[config.mk]
export PLATFORM = ihp-sg13g2
export DESIGN_NAME = spi_slave
export DESIGN_NICKNAME = d
export VERILOG_FILES = /design/src/rtl/spi_slave_pkg.sv /design/src/rtl/spi_slave_sync.sv /design/src/rtl/spi_slave.sv
export SDC_FILE = /design/constraint.sdc
export NUM_CORES = 1
export LEC_CHECK = 0
export ABC_CLOCK_PERIOD_IN_PS = 3100
export BUFFER_PORTS_ARGS = -buffer_cell sg13g2_buf_2
export CORE_ASPECT_RATIO = 1.2
export CORE_MARGIN = 20
export CORE_UTILIZATION = 62
export CTS_CLUSTER_DIAMETER = 30
export DETAILED_ROUTE_END_ITERATION = 12
export PLACE_DENSITY = 0.94
export SYNTH_ARGS = -nofsm -noshare
export SYNTH_HDL_FRONTEND = slang
export SYNTH_SLANG_ARGS = --single-unit
export TNS_END_PERCENT = 10
[constraint.sdc]
create_clock -name sys_clk -period 3.1 [get_ports sys_clk]
set_input_delay 0.465 -clock sys_clk [delete_from_list [all_inputs] [get_ports sys_clk]]
set_output_delay 0.465 -clock sys_clk [all_outputs]
set_load 0.02 [all_outputs]
[src/rtl/spi_slave_pkg.sv]
// Shared definitions for the SPI slave: APB register word indices, STATUS
// bit positions, frame geometry, default device ID and the frame FSM states.
package spi_slave_pkg;

    // APB register word indices, decoded from paddr[3:2]
    localparam logic [1:0] REG_STATUS  = 2'd0;   // byte offset 0x0
    localparam logic [1:0] REG_RX_DATA = 2'd1;   // byte offset 0x4
    localparam logic [1:0] REG_TX_DATA = 2'd2;   // byte offset 0x8
    localparam logic [1:0] REG_CTRL    = 2'd3;   // byte offset 0xC

    // STATUS bit positions
    localparam int ST_BUSY      = 0;
    localparam int ST_RX_VALID  = 1;
    localparam int ST_FRAME_ERR = 2;
    localparam int ST_LAST_RD   = 3;
    localparam int ST_ADDR_LSB  = 8;
    localparam int ST_ADDR_MSB  = 15;

    // Frame geometry: command byte, address byte, 32-bit data word
    localparam logic [5:0] FRAME_BITS = 6'd48;
    localparam logic [5:0] CMD_LAST   = 6'd7;
    localparam logic [5:0] ADDR_LAST  = 6'd15;
    localparam logic [5:0] DATA_LAST  = FRAME_BITS - 6'd1;

    localparam logic [6:0] DEFAULT_DEV_ID = 7'h65;

    typedef enum logic [2:0] {
        FR_IDLE,
        FR_CMD,
        FR_ADDR,
        FR_WDATA,
        FR_RDATA,
        FR_IGNORE,
        FR_DONE
    } frame_state_e;

    // Command ID comparison against the configured device ID
    function automatic logic id_match(input logic [6:0] cmd_id, input logic [6:0] dev_id);
        return (cmd_id == dev_id);
    endfunction

endpackage

[src/rtl/spi_slave_sync.sv]
// Two-flop synchronizers for csb, sclk and sdi plus edge detection of the
// synchronized sclk and csb in the sys_clk domain. The csb chain resets to
// its idle (deasserted) level so reset release never fabricates a select edge.
module spi_slave_sync (
    input  logic sys_clk,
    input  logic rst_b,
    input  logic csb,
    input  logic sclk,
    input  logic sdi,
    output logic csb_s,
    output logic sdi_s,
    output logic sclk_rise,
    output logic sclk_fall,
    output logic csb_rise,
    output logic csb_fall
);

    logic csb_meta_r;
    logic csb_sync_r;
    logic csb_dly_r;
    logic sclk_meta_r;
    logic sclk_sync_r;
    logic sclk_dly_r;
    logic sdi_meta_r;
    logic sdi_sync_r;

    // Synchronizer chains plus one delay stage for edge detection
    always_ff @(posedge sys_clk) begin
        if (!rst_b) begin
            csb_meta_r  <= 1'b1;
            csb_sync_r  <= 1'b1;
            csb_dly_r   <= 1'b1;
            sclk_meta_r <= 1'b0;
            sclk_sync_r <= 1'b0;
            sclk_dly_r  <= 1'b0;
            sdi_meta_r  <= 1'b0;
            sdi_sync_r  <= 1'b0;
        end else begin
            csb_meta_r  <= csb;
            csb_sync_r  <= csb_meta_r;
            csb_dly_r   <= csb_sync_r;
            sclk_meta_r <= sclk;
            sclk_sync_r <= sclk_meta_r;
            sclk_dly_r  <= sclk_sync_r;
            sdi_meta_r  <= sdi;
            sdi_sync_r  <= sdi_meta_r;
        end
    end

    assign csb_s     = csb_sync_r;
    assign sdi_s     = sdi_sync_r;
    assign sclk_rise =  sclk_sync_r & ~sclk_dly_r;
    assign sclk_fall = ~sclk_sync_r &  sclk_dly_r;
    assign csb_rise  =  csb_sync_r  & ~csb_dly_r;
    assign csb_fall  = ~csb_sync_r  &  csb_dly_r;

endmodule

[src/rtl/spi_slave.sv]
// SPI mode-0 slave with an APB register interface. A 48-bit frame carries a
// command byte (bit7 read, bits[6:0] ID), an address byte and a 32-bit word.
// Optional macro SPI_SLAVE_ID_CHECK_EN: when defined, frames whose command
// ID differs from DEV_ID are ignored; otherwise any ID is accepted.
module spi_slave
    import spi_slave_pkg::*;
#(
    parameter logic [6:0] DEV_ID = DEFAULT_DEV_ID
) (
    input  logic        sys_clk,
    input  logic        rst_b,
    input  logic [31:0] apb_spi_paddr,
    input  logic        apb_spi_psel,
    input  logic        apb_spi_penable,
    input  logic        apb_spi_pwrite,
    input  logic [31:0] apb_spi_pwdata,
    output logic [31:0] spi_apb_prdata,
    input  logic        csb,
    input  logic        sclk,
    input  logic        sdi,
    output logic        sdo,
    output logic        sdo_en
);

    // Synchronized SPI inputs and edge strobes
    logic csb_s;
    logic sdi_s;
    logic sclk_rise_s;
    logic sclk_fall_s;
    logic csb_rise_s;
    logic csb_fall_s;

    // Registers
    logic        ctrl_spi_dis_r;
    logic [23:0] ctrl_scratch_r;
    logic [31:0] tx_data_r;
    logic [31:0] rx_data_r;
    logic        rx_valid_r;
    logic        frame_err_r;
    logic        last_rd_r;
    logic [7:0]  last_addr_r;

    // Frame engine state
    frame_state_e frame_state_r;
    frame_state_e frame_next_s;
    logic [5:0]   bit_cnt_r;
    logic [30:0]  rx_shift_r;
    logic         cmd_rd_r;
    logic [7:0]   addr_r;
    logic [31:0]  tx_shift_r;
    logic         sdo_r;
    logic         sdo_en_r;

    // Decoded strobes
    logic [1:0]  reg_idx_s;
    logic        apb_wr_s;
    logic        apb_rd_s;
    logic        spi_rise_s;
    logic        spi_fall_s;
    logic [7:0]  cmd_byte_s;
    logic [7:0]  addr_byte_s;
    logic [31:0] data_word_s;
    logic        cmd_accept_s;
    logic        wr_done_s;
    logic        rd_load_s;
    logic        frame_err_set_s;
    logic [31:0] status_s;
    logic [31:0] prdata_s;
    logic        paddr_unused_s;

    spi_slave_sync u_sync (
        .sys_clk   (sys_clk),
        .rst_b     (rst_b),
        .csb       (csb),
        .sclk      (sclk),
        .sdi       (sdi),
        .csb_s     (csb_s),
        .sdi_s     (sdi_s),
        .sclk_rise (sclk_rise_s),
        .sclk_fall (sclk_fall_s),
        .csb_rise  (csb_rise_s),
        .csb_fall  (csb_fall_s)
    );

    assign reg_idx_s      = apb_spi_paddr[3:2];
    assign apb_wr_s       = apb_spi_psel & apb_spi_penable &  apb_spi_pwrite;
    assign apb_rd_s       = apb_spi_psel & apb_spi_penable & ~apb_spi_pwrite;
    assign paddr_unused_s = ^{apb_spi_paddr[31:4], apb_spi_paddr[1:0]};

    // sclk edges only count while selected and outside a select transition
    assign spi_rise_s  = sclk_rise_s & ~csb_s & ~csb_fall_s;
    assign spi_fall_s  = sclk_fall_s & ~csb_s & ~csb_fall_s;

    assign cmd_byte_s  = {rx_shift_r[6:0], sdi_s};
    assign addr_byte_s = {rx_shift_r[6:0], sdi_s};
    assign data_word_s = {rx_shift_r[30:0], sdi_s};

`ifdef SPI_SLAVE_ID_CHECK_EN
    assign cmd_accept_s = ~ctrl_spi_dis_r & id_match(cmd_byte_s[6:0], DEV_ID);
`else
    logic id_check_unused_s;
    assign id_check_unused_s = ^DEV_ID;
    assign cmd_accept_s      = ~ctrl_spi_dis_r;
`endif

    assign wr_done_s = spi_rise_s & (frame_state_r == FR_WDATA) & (bit_cnt_r == DATA_LAST);
    assign rd_load_s = spi_rise_s & (frame_state_r == FR_ADDR) & (bit_cnt_r == ADDR_LAST) & cmd_rd_r;

    // Only an accepted frame that stops mid-way is an error; ignored frames stay silent
    assign frame_err_set_s = csb_rise_s & (bit_cnt_r != 6'd0) & (bit_cnt_r != FRAME_BITS) &
                             ((frame_state_r == FR_CMD)   || (frame_state_r == FR_ADDR) ||
                              (frame_state_r == FR_WDATA) || (frame_state_r == FR_RDATA));

    // Frame state register
    always_ff @(posedge sys_clk) begin
        if (!rst_b) begin
            frame_state_r <= FR_IDLE;
        end else begin
            frame_state_r <= frame_next_s;
        end
    end

    // Frame next-state: select edges dominate, sclk rises advance field by field
    always_comb begin
        frame_next_s = frame_state_r;
        if (csb_rise_s) begin
            frame_next_s = FR_IDLE;
        end else if (csb_fall_s) begin
            frame_next_s = FR_CMD;
        end else if (spi_rise_s) begin
            case (frame_state_r)
                FR_CMD: begin
                    if (bit_cnt_r == CMD_LAST) begin
                        frame_next_s = cmd_accept_s ? FR_ADDR : FR_IGNORE;
                    end else begin
                        frame_next_s = FR_CMD;
                    end
                end
                FR_ADDR: begin
                    if (bit_cnt_r == ADDR_LAST) begin
                        frame_next_s = cmd_rd_r ? FR_RDATA : FR_WDATA;
                    end else begin
                        frame_next_s = FR_ADDR;
                    end
                end
                FR_WDATA, FR_RDATA: begin
                    if (bit_cnt_r == DATA_LAST) begin
                        frame_next_s = FR_DONE;
                    end else begin
                        frame_next_s = frame_state_r;
                    end
                end
                default: frame_next_s = frame_state_r;
            endcase
        end else begin
            frame_next_s = frame_state_r;
        end
    end

    // Bit counter and receive shift register; extra bits past the frame are dropped
    always_ff @(posedge sys_clk) begin
        if (!rst_b) begin
            bit_cnt_r  <= 6'd0;
            rx_shift_r <= 31'd0;
        end else if (csb_fall_s || csb_rise_s) begin
            bit_cnt_r  <= 6'd0;
            rx_shift_r <= 31'd0;
        end else if (spi_rise_s && (bit_cnt_r != FRAME_BITS)) begin
            bit_cnt_r  <= bit_cnt_r + 6'd1;
            rx_shift_r <= {rx_shift_r[29:0], sdi_s};
        end
    end

    // Latch command direction and address as their bytes complete
    always_ff @(posedge sys_clk) begin
        if (!rst_b) begin
            cmd_rd_r <= 1'b0;
            addr_r   <= 8'd0;
        end else if (csb_fall_s) begin
            cmd_rd_r <= 1'b0;
            addr_r   <= 8'd0;
        end else if (spi_rise_s && (frame_state_r == FR_CMD) && (bit_cnt_r == CMD_LAST)) begin
            cmd_rd_r <= cmd_byte_s[7];
        end else if (spi_rise_s && (frame_state_r == FR_ADDR) && (bit_cnt_r == ADDR_LAST)) begin
            addr_r <= addr_byte_s;
        end
    end

    // Transmit path: load the snapshot of TX_DATA, then shift MSB first on sclk falls
    always_ff @(posedge sys_clk) begin
        if (!rst_b) begin
            tx_shift_r <= 32'd0;
            sdo_r      <= 1'b0;
            sdo_en_r   <= 1'b0;
        end else if (csb_rise_s || csb_fall_s) begin
            tx_shift_r <= 32'd0;
            sdo_r      <= 1'b0;
            sdo_en_r   <= 1'b0;
        end else if (rd_load_s) begin
            tx_shift_r <= tx_data_r;
        end else if (spi_fall_s && (frame_state_r == FR_RDATA)) begin
            sdo_r      <= tx_shift_r[31];
            sdo_en_r   <= 1'b1;
            tx_shift_r <= {tx_shift_r[30:0], 1'b0};
        end
    end

    assign sdo    = sdo_r & sdo_en_r;
    assign sdo_en = sdo_en_r;

    // Software-writable registers: TX_DATA and CTRL
    always_ff @(posedge sys_clk) begin
        if (!rst_b) begin
            tx_data_r      <= 32'd0;
            ctrl_spi_dis_r <= 1'b0;
            ctrl_scratch_r <= 24'd0;
        end else if (apb_wr_s) begin
            case (reg_idx_s)
                REG_TX_DATA: tx_data_r <= apb_spi_pwdata;
                REG_CTRL: begin
                    ctrl_spi_dis_r <= apb_spi_pwdata[0];
                    ctrl_scratch_r <= apb_spi_pwdata[31:8];
                end
                default: ;
            endcase
        end
    end

    // Frame results: received word, last address and direction
    always_ff @(posedge sys_clk) begin
        if (!rst_b) begin
            rx_data_r   <= 32'd0;
            last_addr_r <= 8'd0;
            last_rd_r   <= 1'b0;
        end else if (wr_done_s) begin
            rx_data_r   <= data_word_s;
            last_addr_r <= addr_r;
            last_rd_r   <= 1'b0;
        end else if (rd_load_s) begin
            last_addr_r <= addr_byte_s;
            last_rd_r   <= 1'b1;
        end
    end

    // Sticky flags: a hardware set in the same cycle as a read-clear wins
    always_ff @(posedge sys_clk) begin
        if (!rst_b) begin
            rx_valid_r  <= 1'b0;
            frame_err_r <= 1'b0;
        end else begin
            if (wr_done_s) begin
                rx_valid_r <= 1'b1;
            end else if (apb_rd_s && (reg_idx_s == REG_RX_DATA)) begin
                rx_valid_r <= 1'b0;
            end
            if (frame_err_set_s) begin
                frame_err_r <= 1'b1;
            end else if (apb_rd_s && (reg_idx_s == REG_STATUS)) begin
                frame_err_r <= 1'b0;
            end
        end
    end

    // STATUS word assembly
    always_comb begin
        status_s                          = 32'd0;
        status_s[ST_BUSY]                 = ~csb_s;
        status_s[ST_RX_VALID]             = rx_valid_r;
        status_s[ST_FRAME_ERR]            = frame_err_r;
        status_s[ST_LAST_RD]              = last_rd_r;
        status_s[ST_ADDR_MSB:ST_ADDR_LSB] = last_addr_r;
    end

    // APB read mux, driven only during a selected read
    always_comb begin
        prdata_s = 32'd0;
        if (apb_spi_psel && !apb_spi_pwrite) begin
            case (reg_idx_s)
                REG_STATUS:  prdata_s = status_s;
                REG_RX_DATA: prdata_s = rx_data_r;
                REG_TX_DATA: prdata_s = tx_data_r;
                REG_CTRL:    prdata_s = {ctrl_scratch_r, 7'd0, ctrl_spi_dis_r};
                default:     prdata_s = 32'd0;
            endcase
        end else begin
            prdata_s = 32'd0;
        end
    end

    assign spi_apb_prdata = prdata_s;

endmodule

==> metrics, run 1 <==
arrival time at the worst endpoint=1.95 ns; Slew Limit Headroom=a little under 80%; CP Class=in -> out; slowest cell delay on critical path=0.37 ns; WP buf/inv=4; final core occ=77.0%; WL final=40200 um; failing checks=fanout limit; Setup TNS=0 ns; fin crit share=77.9%; TritonCTS clock tree=done; first-pass GRT wire length=60600 um; setup slack, reg-to-reg=1.17 ns; final net count=1391; cts hold-fix bufs=0; Slowest-stage cell, CP=nor2_1; largest net degree at the start of global routing=17; first drt pass iteration count=5; H-tree lvl count=5; final setup skew=0.00796 ns; Area growth syn-to-layout=19.7%; Multi-input gate area=0.00716 sq mm; fmax=0.414 GHz; post-layout min period=2.41 ns; Vias/cell=about 6.6; Hold Path Depth=2; DR iter-0 viols=~750; peak supply drop=2.84 mV; Synth Instances=989; CP Data Required Time=2.63 ns; Yosys Warn Count=1; worst-path fanout max=8; row count=47; post-route ant nets=0; max-fanout violation count=1; Mean Syn Cell Area=approximately 18 sq um; PortBufs=75; Least-Margin Pin Slew=~0.57 ns; worst path cell trace=buf_2, buf_1, inv_1, nor2_1, a22oi_1, nor2_1, buf_2; max-slew violation count=0; Yosys cell types=34; GRT Total Usage=12.4%; full die area=0.0432 sq mm; post-CTS setup buffer count=0; CTS resizes=0; setup ws final=0.686 ns; Die Height=224 um; clk sinks=191; vias in the first global route=8079; antenna violations before repair=0; R2R Path Start=bit_cnt_r[0]; Reg clk slew, reported paths=0.03 ns; post-place setup slack=between 0.7 and 0.8 ns; dpl hpwl=25500 um; Top delay family on crit path=buffers and inverters; WL per Instance=30.5 um; Setup crit start kind=primary input; I/O pins=106; Core Region=0.0271 sq mm; TritonCTS buffer count=49; Worst Hold Path EP=u_sync.sdi_meta_r; Worst setup EP type=primary output; pwr dens=280 mW/mm^2; fillcell total=969; chip width=193 um; CTS Buffer Depth=3; GRT overflow=0; share of cells above drive strength 1=10.0%; drt drc=0; initial cell density of the core=64.3%; Syn Std Cell Area=0.0174 sq mm; Seq cells post-synth=191; min-delay src=sdi; Root Buffer=buf_8; max cap viols=0; final number of setup-violating endpoints=0; sequential area share after synthesis=53.6%; vias=8664; Post-synth top flop=dfrbpq_1; status=finished, violations left; Tap Cells=0; worst r2r path cells=9; RD Place Congestion=just under 0.5; Design Area, Final=between 0.02 and 0.025 sq mm; Worst R2R End=tx_shift_r[24]; final hold violations=0; Cell Area, Placed=between 0.015 and 0.02 sq mm; commonest non-fill, non-tap cells in the layout=dfrbpq_1 (191), tiehi (191), nand2_1 (148); antenna fix cells=0; Reg area=0.00936 sq mm; Leak Pwr=between 0.5 and 0.6 uW; RSZ-0062 raised after global routing=no; worst min-delay path class=in -> reg; Worst-Skew Late Latency=0.38 ns; Placed Cells incl. Taps=between 1k and 1.5k; Non-Filler Instances=about 1.3k
## cell type report
class	count	share of cell area, %
flip-flops and latches	191	44.8
clock inverters	1	0.0261
repair buffers	175	6.86
inverters	7	0.182
tie cells	191	6.64
multi-input cells	704	34.3
clock buffers	49	7.20
## worst max-delay path by stage
| stage | startpoint | to | slack, ns | cells past startpoint |
|---|---|---|---|---|
| floorplan | apb_spi_paddr[3] | spi_apb_prdata[19] | 1.38 | 5 |
| global placement | apb_spi_paddr[2] | spi_apb_prdata[4] | 0.87 | 7 |
| detailed placement | apb_spi_paddr[2] | spi_apb_prdata[3] | 0.78 | 7 |
| CTS | apb_spi_paddr[2] | spi_apb_prdata[3] | 0.75 | 7 |
| global route | apb_spi_paddr[2] | spi_apb_prdata[3] | 0.66 | 7 |
| finish | apb_spi_paddr[2] | spi_apb_prdata[3] | 0.69 | 7 |
## cell usage after synthesis, drive strengths merged (3+ instances only)
cell type	n	area (sq um)
mux2	84	1520
o21ai	11	99.8
nor2	113	827
nand4	4	43.5
inv	7	38.1
buf	86	889
nor4	4	54.4
nand3	10	90.7
nor3	36	327
or2	3	27.2
a22oi	27	293
a21oi	101	916
dfrbpq	191	9360
and2	58	526
mux4	9	343
xnor2	5	72.6
nand2b	65	590
nor2b	4	39.9
and3	3	38.1
and4	3	43.5
nand2	148	1070
a221oi	8	116
## registers in the layout (all words and copies together), names as in the netlist, 6 cells and up
signal,flops
rx_data_r,32
bit_cnt_r,6
rx_shift_r,31
tx_data_r,32
last_addr_r,8
addr_r,8
ctrl_scratch_r,24
tx_shift_r,32
## layer usage
layer | vias up | GRT usage (%) | wire length (um)
Metal1 | 3959 | - | -
Metal2 | 4071 | 33.6 | 20900
Metal3 | 626 | 15.8 | 14600
Metal4 | 8 | 2.03 | 4670
Metal5 | - | 0 | 16
## cells by family after synthesis
family	synth area share, %
other cells	0.0416
xor+xnor	0.582
simple gates	21.5
flops	53.6
buf+inv	5.31
compound gates	8.24
mux	10.7
## worst reg2reg max path: cells and delay by family (launching register included)
kind / cells / stage delay [ns]
and+or+nand+nor: 5 / 0.86
buffers and inverters: 4 / 0.69
DFF: 1 / 0.24
## per-stage QoR
| stage | power (uW) | hold slack (ns) |
|---|---|---|
| 4_1_cts | 5830 | 0.224 |
| 3_3_place_gp | 3530 | 0.252 |
| 2_1_floorplan | 3480 | 0.249 |
| 3_5_place_dp | 3530 | 0.254 |
| 5_1_grt | 5960 | 0.219 |
| 6_report | 5850 | 0.243 |
## where the power goes
part | internal [uW] | total, uW | switching, uW
combinational | 54.8 | 166 | 112
sequential | 3350 | 3360 | 7.48
clock | 1530 | 2320 | 791
total | 4940 | 5850 | 910
Note: power is estimated with default switching activity, not from simulation.
==> run 2: changes to the inputs <==
ABC_CLOCK_PERIOD_IN_PS = 2029   (was 3100)
CORE_UTILIZATION = 53   (was 62)
PLACE_DENSITY = 0.86   (was 0.94)
clock period = 2.03 ns   (was 3.1 ns; I/O delays follow)
==> run 2 against run 1 <==
Against the previous run: power increased by 51%; first-iteration DRC count shrank 40%; register-to-register slack worse by 0.85 ns; final cell count is 0.91% higher; clock skew increased by 0.0024 ns; global-route usage down 3.1 points; core utilization down 11 points; non-clock buffer count grew 12; via count down 12%; the flow still finishes with violations (fanout limit); largest cell class unchanged; design area up 0.50%.
==> metrics, run 2 (synthesis gave the netlist of run 1 again) <==
status=finished, violations left; failing checks=fanout limit; vias=about 7.6k; TritonCTS clock tree=done; dpl hpwl=approximately 26000 um; CP Class=reg -> reg; RSZ-0062 raised after global routing=no; Slowest-stage cell, CP=nand4_1; worst path cell trace=nand3b_1, nor2_2, nand4_1, buf_1, buf_1, nor2_1, nor3_1; initial cell density of the core=54.8%; vias in the first global route=between 7k and 8k; Leak Pwr=0.802 uW; WL per Instance=~25 um; GRT overflow=0; final core occ=65.9%; PortBufs=75; Least-Margin Pin Slew=0.525 ns; clk sinks=191; final hold violations=0; I/O pins=approximately 110; commonest non-fill, non-tap cells in the layout=dfrbpq_1 (191), tiehi (191), nand2_1 (148); slowest cell delay on critical path=0.37 ns; first drt pass iteration count=4; Root Buffer=buf_8; setup ws final=0.322 ns; Worst-Skew Late Latency=0.37 ns; antenna fix cells=0; post-CTS setup buffer count=0; worst-path fanout max=8; largest net degree at the start of global routing=17; final net count=1403; WL final=33400 um; cts hold-fix bufs=0; CTS Buffer Depth=3; fin crit share=a little over four fifths; Tap Cells=0; DR iter-0 viols=between 400 and 500; peak supply drop=4.58 mV; Die Height=239 um; TritonCTS buffer count=49; final setup skew=0.0104 ns; fmax=0.585 GHz; post-place setup slack=0.389 ns; Regs by FF count=rx_data_r x32, tx_data_r x32, tx_shift_r x32; WP buf/inv=2; cell mode on critical path=buf_1; max-slew violation count=0; worst min-delay path class=in -> reg; Worst setup EP type=flop; first-pass GRT wire length=52500 um; Core Region=roughly 0.032 sq mm; Setup crit start kind=flop; chip width=206 um; max-fanout violation count=1; post-route ant nets=0; post-layout min period=~1.7 ns; Vias/cell=5.74; Top delay family on crit path=simple AND/OR/NAND/NOR gates; max cap viols=0; full die area=0.0491 sq mm; pwr dens=421 mW/mm^2; Slew Limit Headroom=around four fifths; Area growth syn-to-layout=20.3%; Setup TNS=0 ns; RD Place Congestion=between 0.5 and 0.6; Reg clk slew, reported paths=0.03 ns; GRT Total Usage=9.27%; H-tree lvl count=5; share of cells above drive strength 1=between 10% and 20%; antenna violations before repair=0; CTS resizes=0; row count=51; CP Data Required Time=2.28 ns; arrival time at the worst endpoint=1.95 ns; final number of setup-violating endpoints=0; drt drc=0
[run 2: worst paths after layout]
kind / start / cells after the start / to / slack, ns
max: bit_cnt_r[0] / 7 / tx_shift_r[10] / 0.32
min: sclk / 2 / u_sync.sclk_meta_r / 0.09
max reg2reg: bit_cnt_r[0] / 7 / tx_shift_r[10] / 0.32
min reg2reg: u_sync.sclk_meta_r / 1 / u_sync.sclk_sync_r / 0.26
[run 2: layout make-up]
cell class | count | area [sq um]
sequential | 191 | 9360
tie | 191 | 1390
multi-input combinational | 704 | 7160
clock inverter | 1 | 5.44
clock buffer | 49 | 1500
fill | 1483 | 10800
inverter | 7 | 38.1
timing repair buffer | 187 | 1540
[run 2: report_power, final]
group	internal (uW)	switching, uW	total, uW
combinational	85.2	156	242
sequential	5120	10.8	5130
clock	2340	1120	3460
[run 2: stage by stage]
stage	power [uW]	hold WS (ns)	std cells	cell area, sq um
3_5_place_dp	5400	0.254	1280	19500
4_1_cts	8850	0.0627	1330	21000
2_1_floorplan	5320	0.249	1179	18800
6_report	8830	0.0916	1330	21000
3_3_place_gp	5400	0.251	1280	19500
5_1_grt	9030	0.0634	1330	21000
[run 2: worst register-to-register path, delay by kind of cell (launching register included)]
| kind | cells | stage delay [ns] |
|---|---|---|
| buf+inv | 2 | 0.35 |
| flops | 1 | 0.24 |
| simple gates | 5 | 0.99 |
[run 2: per-layer routing]
metal	routed length, um	GRT usage (%)
Metal2	19200	25.4
Metal5	0	0
Metal4	1880	0.825
Metal3	12300	12.3
==> run 3: changes to the inputs <==
ABC_AREA = 1   (was default)
ABC_CLOCK_PERIOD_IN_PS = 1600   (was 2029)
CORE_UTILIZATION = 59   (was 53)
PLACE_DENSITY = 0.9   (was 0.86)
clock period = 1.6 ns   (was 2.03 ns; I/O delays follow)
==> run 3 against run 2 <==
Against the previous run: the run still ends with fanout limit unresolved; count of clock-buffer cells in the layout unchanged; register-to-register slack worse by 0.18 ns; die area is 7.0% lower; largest cell class unchanged; largest power group unchanged; clock power rose by 29%.
==> metrics, run 3 <==
Design Area, Final=0.0217 sq mm; sequential area share after synthesis=52.7%; first drt pass iteration count=5; DR iter-0 viols=about 790; Yosys Warn Count=1; Worst setup EP type=flop; Syn Std Cell Area=0.0178 sq mm; worst min-delay path class=in -> reg; initial cell density of the core=between 60 and 70%; Yosys cell types=29; final hold violations=0; Core Region=just under 0.03 sq mm; dpl hpwl=28100 um; RSZ-0062 raised after global routing=no; post-synth top area share=52.7%; fin crit share=91.3%; PortBufs=75; setup slack, reg-to-reg=0.14 ns; max cap viols=0; CP Data Required Time=1.84 ns; full die area=0.0456 sq mm; Post-synth top flop=dfrbpq_1; final net count=around 1.6k; TritonCTS clock tree=done; worst path cell trace=inv_1, o21ai_1, nor2_1, buf_1, buf_1, o21ai_1, a21oi_1; post-layout min period=1.46 ns; largest net degree at the start of global routing=17; antenna fix cells=0; Metal2 wire length=21600 um; synth top area cells=dfrbpq_1 (53%), a21oi_1 (8.9%), o21ai_1 (6.7%); Area growth syn-to-layout=22.0%; commonest non-fill, non-tap cells in the layout=dfrbpq_1 (191), tiehi (191), a21oi_1 (174); leading area contributor after synthesis=dfrbpq_1; Regs by FF count=rx_data_r x32, tx_data_r x32, tx_shift_r x32; Tap Cells=0; Least-Margin Pin Slew=0.345 ns; DR WL Metal3=15100 um; Cell Area, Placed=0.0201 sq mm; Die Height=230 um; peak supply drop=~16 mV; vias in the first global route=9121; clk sinks=approximately 190; Mean Syn Cell Area=15.9 sq um; Reg clk slew, reported paths=about 0.030 ns; WL final=41200 um; status=finished, violations left; WL per Instance=27.4 um; slowest cell delay on critical path=between 0.2 and 0.25 ns; CTS Buffer Depth=3; Root Buffer=buf_8; Slew Limit Headroom=86.2%; RD Place Congestion=0.506; Metal4 wire length=around 4500 um; drt drc=0; pwr dens=523 mW/mm^2; final number of setup-violating endpoints=0; GRT Total Usage=between 10 and 15%; commonest cells in the synthesized netlist=dfrbpq_1 (191), a21oi_1 (174), o21ai_1 (131), inv_1 (124), nand3_1 (87); chip width=198 um; max-fanout violation count=1; failing checks=fanout limit; fillcell total=between 1k and 1.5k; Setup crit start kind=flop; TritonCTS buffer count=between 40 and 50; worst-path fanout max=8; Vias/cell=6.44; Worst-Skew Late Latency=0.37 ns; top-count cell post-synth=dfrbpq_1; H-tree lvl count=5; post-route ant nets=0; fmax=0.685 GHz; max-slew violation count=0; Setup TNS=0 ns; final setup skew=0.00597 ns; CP Class=reg -> reg; GRT overflow=0; vias=~9.7k; Synth Instances=~1.1k; row count=49; I/O pins=106; first-pass GRT wire length=63200 um; Seq cells post-synth=191; antenna violations before repair=0; share of cells above drive strength 1=17.5%; arrival time at the worst endpoint=1.70 ns; Leak Pwr=roughly 0.64 uW; Slowest-stage cell, CP=dfrbpq_1
run 3: cells by family after synthesis:
group | count (synthesis) | synth area share [%]
AOI/OAI and AO/OA | 376 | 20.6
xor gates and xnor gates | 1 | 0.0817
buffers and inverters | 222 | 9.93
DFF | 191 | 52.7
other | 1 | 0.0409
and+or+nand+nor | 324 | 16.6
run 3: repair_timing:
item	4_1_cts	5_1_grt
setup endpoints to repair	0	41
endpoints found under the hold margin	3	0
hold buffers	3	0
resized for setup	0	5
setup buffers	0	2
run 3: through the flow:
| stage | instances | power, uW | hold WS (ns) | utilization (%) | setup slack (ns) |
|---|---|---|---|---|---|
| detailed placement | 1445 | 6890 | 0.261 | 68.6 | 0.118 |
| CTS | 1498 | 11300 | 0.0455 | 73.9 | 0.0213 |
| floorplan | 1305 | 6760 | 0.241 | - | 0.434 |
| global route | 1500 | 11600 | 0.0479 | 74.1 | 0.0237 |
| global placement | 1445 | 6880 | 0.249 | 68.6 | 0.179 |
| finish | 1500 | 11300 | 0.0796 | 74.1 | 0.139 |
run 3: power by group:
| part | switching [uW] | internal (uW) |
|---|---|---|
| clock network | 1490 | 2970 |
| registers | 19.3 | 6510 |
| logic | 256 | 96.4 |
run 3: final cells by class:
class | instances | area [sq um] | share of cell area (%)
Timing Repair Buffer | 238 | 2050 | 9.46
Sequential cell | 191 | 9360 | 43.2
Clock buffer | 49 | 1500 | 6.94
Multi-Input combinational cell | 701 | 6640 | 30.7
Tie cell | 191 | 1390 | 6.40
Clock inverter | 1 | 5.44 | 0.0251
Inverter | 129 | 722 | 3.33
run 3: path summary, 6_finish.rpt:
| path | start | endpoint | cells past startpoint |
|---|---|---|---|
| worst min register to register | u_sync.sdi_meta_r | u_sync.sdi_s | 2 |
| worst min-delay path | apb_spi_pwdata[24] | tx_data_r[24] | 3 |
| worst max register to register | u_sync.csb_s | rx_shift_r[21] | 7 |
| worst max-delay path | u_sync.csb_s | rx_shift_r[21] | 7 |
run 3: routing by layer:
layer	track usage [%]	share of wire, %	vias up
Metal3	15.5	37	679
Metal2	33.9	52	4427
Metal4	1.44	11	11
Metal1	-	-	4539
Metal5	0	0.12	-
run 3: worst max-delay path, delay by kind of cell, from the launching register on:
kind / cells / cell delay, ns
compound gates: 3 / 0.31
flops: 1 / 0.24
simple gates: 1 / 0.21
buf+inv: 3 / 0.57
